[src/rtl/mem_arbiter.sv]
// Two-port data-memory arbiter. Port A is the pipeline MEM stage and normally
// wins. Port B is the debug/loader port: it wins after STARVE_LIMIT denied
// cycles, and it can hold the memory for one extra cycle for read-modify-write.
// Grants are combinational. Load responses come back one cycle after the grant.
module mem_arbiter #(
  parameter int STARVE_LIMIT = 4
) (
  input  logic        clk,
  input  logic        reset,
  // port A
  input  logic        aReq,
  input  logic        aWrite,
  input  logic [2:0]  aFunc3,
  input  logic [31:0] aAddr,
  input  logic [31:0] aWData,
  output logic        aGnt,
  output logic        aStall,
  output logic        aRValid,
  output logic [31:0] aRData,
  // port B
  input  logic        bReq,
  input  logic        bWrite,
  input  logic [2:0]  bFunc3,
  input  logic [31:0] bAddr,
  input  logic [31:0] bWData,
  input  logic        bLock,
  output logic        bGnt,
  output logic        bRValid,
  output logic [31:0] bRData,
  // shared data memory
  output logic        memWriteEnable,
  output logic [2:0]  memFunc3,
  output logic [31:0] memAddr,
  output logic [31:0] memWriteData,
  input  logic [31:0] memReadData
);

  localparam logic [2:0] LIMIT = 3'(STARVE_LIMIT);

  typedef enum logic {ARB, LOCK_B} state_t;

  state_t      state, state_next;
  logic [2:0]  wait_cnt;
  logic        a_rv_q, b_rv_q;
  logic [31:0] a_rdata_q, b_rdata_q;

  // Grant selection and lock sequencing; reset blocks every grant.
  always_comb begin
    aGnt       = 1'b0;
    bGnt       = 1'b0;
    state_next = state;
    if (!reset) begin
      case (state)
        ARB: begin
          if (bReq && wait_cnt == LIMIT) bGnt = 1'b1;
          else if (aReq)                 aGnt = 1'b1;
          else if (bReq)                 bGnt = 1'b1;
          if (bGnt && bLock) state_next = LOCK_B;
        end
        LOCK_B: begin
          // The lock always covers exactly one cycle; bLock is ignored here.
          bGnt       = bReq;
          state_next = ARB;
        end
        default: state_next = ARB;
      endcase
    end
  end

  assign aStall = aReq & ~aGnt;

  // Drive the shared memory bus from whichever port holds the grant.
  always_comb begin
    memWriteEnable = 1'b0;
    memFunc3       = 3'd0;
    memAddr        = 32'd0;
    memWriteData   = 32'd0;
    if (aGnt) begin
      memWriteEnable = aWrite;
      memFunc3       = aFunc3;
      memAddr        = aAddr;
      memWriteData   = aWData;
    end else if (bGnt) begin
      memWriteEnable = bWrite;
      memFunc3       = bFunc3;
      memAddr        = bAddr;
      memWriteData   = bWData;
    end
  end

  // State register.
  always_ff @(posedge clk) begin
    if (reset) state <= ARB;
    else       state <= state_next;
  end

  // Starvation counter: counts cycles B waits while requesting, saturating.
  always_ff @(posedge clk) begin
    if (reset)                 wait_cnt <= 3'd0;
    else if (bGnt || !bReq)    wait_cnt <= 3'd0;
    else if (wait_cnt != LIMIT) wait_cnt <= wait_cnt + 3'd1;
  end

  // Capture load data at the end of the grant cycle; stores leave data alone.
  always_ff @(posedge clk) begin
    if (reset) begin
      a_rv_q    <= 1'b0;
      b_rv_q    <= 1'b0;
      a_rdata_q <= 32'd0;
      b_rdata_q <= 32'd0;
    end else begin
      a_rv_q <= aGnt & ~aWrite;
      b_rv_q <= bGnt & ~bWrite;
      if (aGnt && !aWrite) a_rdata_q <= memReadData;
      if (bGnt && !bWrite) b_rdata_q <= memReadData;
    end
  end

  // A response already registered when reset rises is still suppressed.
  assign aRValid = a_rv_q & ~reset;
  assign bRValid = b_rv_q & ~reset;
  assign aRData  = a_rdata_q;
  assign bRData  = b_rdata_q;

endmodule
[config.mk]
export PLATFORM = ihp-sg13g2
export DESIGN_NAME = mem_arbiter
export DESIGN_NICKNAME = d
export VERILOG_FILES = /design/src/rtl/mem_arbiter.sv
export SDC_FILE = /design/constraint.sdc
export NUM_CORES = 1
export LEC_CHECK = 0
export BUFFER_PORTS_ARGS = -buffer_cell sg13g2_buf_2
export CORE_ASPECT_RATIO = 0.5
export CORE_UTILIZATION = 45
export CTS_CLUSTER_SIZE = 4
export DETAILED_ROUTE_END_ITERATION = 10
export HOLD_SLACK_MARGIN = 0.05
export PLACE_DENSITY = 0.81
export SLEW_MARGIN = 20
export SYNTH_ARGS = -nofsm -noshare
export SYNTH_HDL_FRONTEND = slang
export SYNTH_SLANG_ARGS = --single-unit
export TNS_END_PERCENT = 30
[constraint.sdc]
create_clock -name clk -period 2.4 [get_ports clk]
set_clock_uncertainty 0.15 [all_clocks]
set_input_delay 0 -clock clk [delete_from_list [all_inputs] [get_ports clk]]
set_output_delay 0 -clock clk [all_outputs]
set_load 0.01 [all_outputs]
==> results_dict.tcl, run 1 <==
set metrics [dict create \
    die_x_microns 226.5 \
    tns_ns 0 \
    placementRows 24 \
    status "finished with violations" \
    timing.final.crit_share_pct 79.98 \
    gp_congestion 0.5524 \
    cp_max_fo 8 \
    cts_max_path_buffers 2 \
    r2r_slack_ns 0.64 \
    cts.hold.buffers_added 40 \
    htreeDepth 4 \
    synth_area_per_cell_sq_um 14.40 \
    syn_area_sq_um 8250 \
    maxSlewHeadroom_pct 81.95 \
    critPathKind "reg -> out" \
    post_drt_wl_per_cell_microns 26.41 \
    fillers 742 \
    worst_slack_ns 0.4805 \
    pin_count 310 \
    synthCells 573 \
    whs_ns 0.07131 \
    fin_cells 1037 \
    syn2layout_area_growth_pct 57.99 \
    start_util_pct 47.60 \
    synth_area_leaders "dfrbpq_1 (42%), mux2_1 (14%), nor2b_1 (11%)" \
    drc 0 \
    ys_ff_latch 70 \
    insertedDiodeCount 0 \
    cp-end-kind "primary output" \
    cts_resized 0 \
    startpoint_type "register" \
    clkSinkCount 70 \
    drtIter0Drc 409 \
    ant_nets 0 \
    report.final.slew_viol_count 0 \
    grt_pass1_vias 5102 \
    drv_fanout 1 \
    cp.required_ns 2.25 \
    final_cell_mix "buf_2 (311), nor2b_1 (102), inv_1 (79)" \
    final_layout_size_suffix_gt1_share_pct 31.92 \
    layout_commonest_cell "buf_2" \
    ys_types 20 \
    nNetsFinal 1202 \
    synth-seq-area-share_pct 41.57 \
    post-cts-setup-buffers 0 \
    peakVddDrop_mv 5.655 \
    via_count 5272 \
    grt_pass1_wl_microns 39710 \
    clkSlewWorstSetupHoldPaths_ns 0.03 \
    die_area_sq_um 29610 \
    leakage_uw 0.3829 \
    hold_viol_final 0 \
    arrival_ns 1.77 \
    avgViaCountPerCell 5.084 \
    synth_top_cell_by_area "dfrbpq_1" \
    antenna_found_initial 0 \
    cts_tree "done" \
    nWellTaps 0 \
    cts_buffers 17 \
    synth_top_area_share_pct 41.57 \
    tightestPinTransition_ns 0.4525 \
    dp_cells 970 \
    power_density_nw_per_um2 276.0 \
    pre_cts_slack_ns 0.6950 \
    grt_usage_pct 11.79 \
    max_clock_freq_mhz 521.0 \
    hold_class "in -> out" \
    firstDrtPassIters 8 \
    clk_latency_ns 0.29 \
    port_buffers 309 \
    cts_root_buffer "buf_8" \
    core_sq_um 17330 \
    overflow 0 \
    grt_max_degree 17 \
    wirelength_microns 27390 \
    die_h_microns 130.7 \
    rsz0062_at_grt "no" \
    violations "fanout limit" \
    cap_violations 0 \
    yosys_warnings 1 \
    hpwlAfterDp_microns 21450 \
    setup_viol_count_final 0 \
    finalCriticalPeriod_ns 1.919 \
]
-- synthesized netlist by cell type (all sizes together) --
cell type and number:
nand3 2, nor3 2, mux2 65, buf 42, nand2 70, tiehi 1
nor2 7, a21oi 70, or2 68, dfrbpq 70, xnor2 1, a22oi 1
inv 69, nor2b 104, nand2b 1
-- final cells by class --
class / instances / area [sq um] / area share (%)
inverter: 69 / 375.6 / 2.881
multi-input combinational: 391 / 4015 / 30.80
timing repair buffer: 410 / 3903 / 29.94
clock buffer: 17 / 749.3 / 5.749
sequential: 70 / 3429 / 26.31
tie: 70 / 508.0 / 3.898
clock inverter: 10 / 54.43 / 0.4176
-- report_power, final --
part	internal [uW]	total [uW]	switching, uW
sequential	1640	1660	16.4
clock	1010	1430	420
combinational	278	514	235
total	2930	3600	671
-- worst max-delay path: stages, from the launching register on --
cell	delay [ns]
dfrbpq_1	0.23
nor2b_2	0.07
a21oi_1	0.10
buf_1	0.19
buf_1	0.20
buf_1	0.18
buf_1	0.19
nand2_1	0.11
a21oi_1	0.10
buf_2	0.11
-- metal layers --
metal	part of all wire [%]	GRT usage [%]	vias to the layer above	wire length [microns]
Metal3	39	16.34	184	10800
Metal1	-	-	2674	-
Metal4	4.6	0.4742	5	1261
Metal5	0.30	0.05842	-	82
Metal2	56	32.14	2409	15250
-- worst paths after layout --
kind,start,to,cells past startpoint
setup reg to reg,wait_cnt[2],bRData[12],6
setup / recovery,wait_cnt[0],memWriteData[29],9
hold / removal,aAddr[15],memAddr[15],4
hold reg to reg,wait_cnt[0],wait_cnt[0],1
-- registers in the layout (all words and copies together) (netlist names) --
signal and flops:
state 1, wait_cnt 3, b_rv_q 1, a_rv_q 1, aRData 32, bRData 32
-- through the flow --
| stage | util [%] | instance area (sq um) | total power, uW |
|---|---|---|---|
| floorplan | - | 8751 | 1906 |
| finish | 75.21 | 13030 | 3598 |
| CTS | 75.21 | 13030 | 3585 |
| global route | 75.21 | 13030 | 3706 |
| detailed placement | 66.80 | 11580 | 2127 |
| global placement | 66.80 | 11580 | 2119 |
-- logic make-up after synthesis --
| family | after synthesis | share of synthesized area (%) |
|---|---|---|
| flip-flops | 70 | 41.57 |
| other | 1 | 0.08797 |
| XOR/XNOR | 1 | 0.1759 |
| AND/OR/NAND/NOR | 254 | 26.37 |
| buffers and inverters | 111 | 9.677 |
| multiplexers | 65 | 14.30 |
| AO/OA/AOI/OAI | 71 | 7.829 |
Power figures use the tool's default switching activity.
==> run 2: changes to the inputs <==
--- a/config.mk
+++ b/config.mk
@@ -7,11 +7,11 @@
 export LEC_CHECK = 0
 export BUFFER_PORTS_ARGS = -buffer_cell sg13g2_buf_2
 export CORE_ASPECT_RATIO = 0.5
-export CORE_UTILIZATION = 45
+export CORE_UTILIZATION = 42
 export CTS_CLUSTER_SIZE = 4
 export DETAILED_ROUTE_END_ITERATION = 10
 export HOLD_SLACK_MARGIN = 0.05
-export PLACE_DENSITY = 0.81
+export PLACE_DENSITY = 0.79
 export SLEW_MARGIN = 20
 export SYNTH_ARGS = -nofsm -noshare
 export SYNTH_HDL_FRONTEND = slang
==> constraint.sdc (replaced) <==
create_clock -name clk -period 1.65 [get_ports clk]
set_clock_uncertainty 0.15 [all_clocks]
set_input_delay 0 -clock clk [delete_from_list [all_inputs] [get_ports clk]]
set_output_delay 0 -clock clk [all_outputs]
set_load 0.01 [all_outputs]
==> results_dict.tcl, run 2 (same netlist as run 1, synthesis figures left out) <==
set metrics [dict create \
    placementRows 25 \
    tightestPinTransition_ns 0.2735 \
    layout_commonest_cell "buf_2" \
    cts_buffers 17 \
    dp_cells 972 \
    wirelength_microns 27330 \
    drtIter0Drc 381 \
    grt_max_degree 17 \
    dr_wl_metal3_microns 10640 \
    drv_fanout 1 \
    worst-r2r-cell-count 6 \
    htreeDepth 4 \
    whs_ns 0.07019 \
    gp_congestion 0.5891 \
    clkSlewWorstSetupHoldPaths_ns 0.03 \
    final_cell_mix "buf_2 (332), nor2b_1 (102), inv_1 (79)" \
    arrival_ns 1.66 \
    internal_power_uw 4277 \
    critPathKind "reg -> reg" \
    startpoint_type "register" \
    nNetsFinal 1209 \
    pwr-share-clk_pct 39.4 \
    hp-start "aWData[8]" \
    cap_violations 0 \
    rsz0062_at_grt "yes" \
    final_layout_size_suffix_gt1_share_pct 34.58 \
    hold_viol_final 0 \
    cp_slowest_cell "dlygate4sd3_1" \
    r2r_start "wait_cnt[2]" \
    port_buffers 309 \
    nWellTaps 0 \
    ant_nets 0 \
    clk_latency_ns 0.28 \
    route.metal4.wl_microns 728 \
    cts_tree "done" \
    min_delay_path_depth 4 \
    reg2reg_to "bRData[20]" \
    setup_viol_count_final 0 \
    p_total_uw 5242 \
    cp_max_fo 8 \
    path_cells "nor2b_2, a22oi_1, buf_1, nor2_2, mux2_1, dlygate4sd3_1" \
    clkSinkCount 70 \
    timing.final.crit_share_pct 99.25 \
    die_x_microns 233.2 \
    pin_count 310 \
    avgViaCountPerCell 5.006 \
    status "finished with violations" \
    fin_cells 1044 \
    leakage_uw 0.4518 \
    r2r_slack_ns 0.01 \
    maxSlewHeadroom_pct 89.09 \
    p_seq_share_pct 46.0 \
    violations "fanout limit" \
    insertedDiodeCount 0 \
    grt_pass1_vias 5153 \
    grt_usage_pct 11.02 \
    core_sq_um 18690 \
    cts_max_path_buffers 2 \
    p_switching_uw 964.4 \
    power_density_nw_per_um2 395.9 \
    drc 0 \
    cp.required_ns 1.67 \
    cp-end-kind "register" \
    overflow 0 \
    die_area_sq_um 31270 \
    hold_class "in -> out" \
    grt_pass1_wl_microns 39150 \
    start_util_pct 44.15 \
    cts_root_buffer "buf_8" \
    fin_util_pct 70.85 \
    cp_slowest_stage_delay_ns 0.38 \
    firstDrtPassIters 4 \
    switching_share_pct 18.40 \
    antenna_found_initial 0 \
    syn2layout_area_growth_pct 60.50 \
    whs_endpoint "memWriteData[8]" \
    finalCriticalPeriod_ns 1.638 \
    die_h_microns 134.1 \
    combPwrFrac_pct 14.6 \
    report.final.slew_viol_count 0 \
    max_clock_freq_mhz 610.6 \
    wl_metal2_microns 15900 \
    hpwlAfterDp_microns 22090 \
    via_count 5226 \
    post_drt_wl_per_cell_microns 26.18 \
    peakVddDrop_mv 5.604 \
]
[run 2: final cells by class]
type	instances	area [sq um]
inverters	69	375.6
flip-flops and latches	70	3431
repair buffers	417	4099
tie cells	70	508.0
clock inverters	10	54.43
clock buffers	17	749.3
multi-input cells	391	4024
fillers	882	5447
[run 2: worst max path at each step]
stage | slack [ns] | cells after the start | from | end
global route | -0.05 | 6 | wait_cnt[2] | bRData[20]
floorplan | 0.49 | 6 | wait_cnt[2] | bRData[0]
global placement | 0.26 | 5 | wait_cnt[2] | aRData[27]
detailed placement | 0.23 | 9 | wait_cnt[0] | memFunc3[1]
CTS | 0.002 | 9 | wait_cnt[0] | memFunc3[1]
finish | 0.01 | 6 | wait_cnt[2] | bRData[20]
[run 2: per-layer routing]
metal | track usage [%] | vias up | share of wire [%]
Metal1 | - | 2694 | -
Metal2 | 30.49 | 2380 | 58
Metal3 | 15.41 | 150 | 39
Metal5 | 0 | - | 0.22
Metal4 | 0.1154 | 2 | 2.7
[run 2: metrics by stage]
stage / setup WS, ns / TNS (ns) / area, sq um
4_1_cts: 0.002196 / 0 / 13180
3_5_place_dp: 0.2281 / 0 / 11660
6_report: 0.01235 / 0 / 13240
5_1_grt: -0.04627 / -0.1347 / 13240
2_1_floorplan: 0.4883 / 0 / 8751
3_3_place_gp: 0.2568 / 0 / 11660
[run 2: timing repair]
| item | 4_1_cts | 5_1_grt |
|---|---|---|
| endpoints found under the hold margin | 70 | 0 |
| setup buffers | 0 | 2 |
| endpoints found under the setup margin | 29 | 57 |
| hold buffers | 43 | 0 |
| resized for setup | 7 | 18 |
| pin swaps | 0 | 1 |
[run 2: critical path: cells and delay by family (launching register included)]
kind	cells	cell delay, ns
DFF	1	0.18
and+or+nand+nor	2	0.37
buffers and inverters	2	0.48
muxes	1	0.22
AOI/OAI and AO/OA	1	0.12
[run 2: power groups by stage]
stage | sequential (uW) | clock [uW] | combinational (uW)
floorplan | 2440 | 0 | 338
global placement | 2430 | 0 | 662
detailed placement | 2430 | 0 | 679
CTS | 2410 | 2080 | 746
global route | 2420 | 2160 | 827
finish | 2410 | 2060 | 767
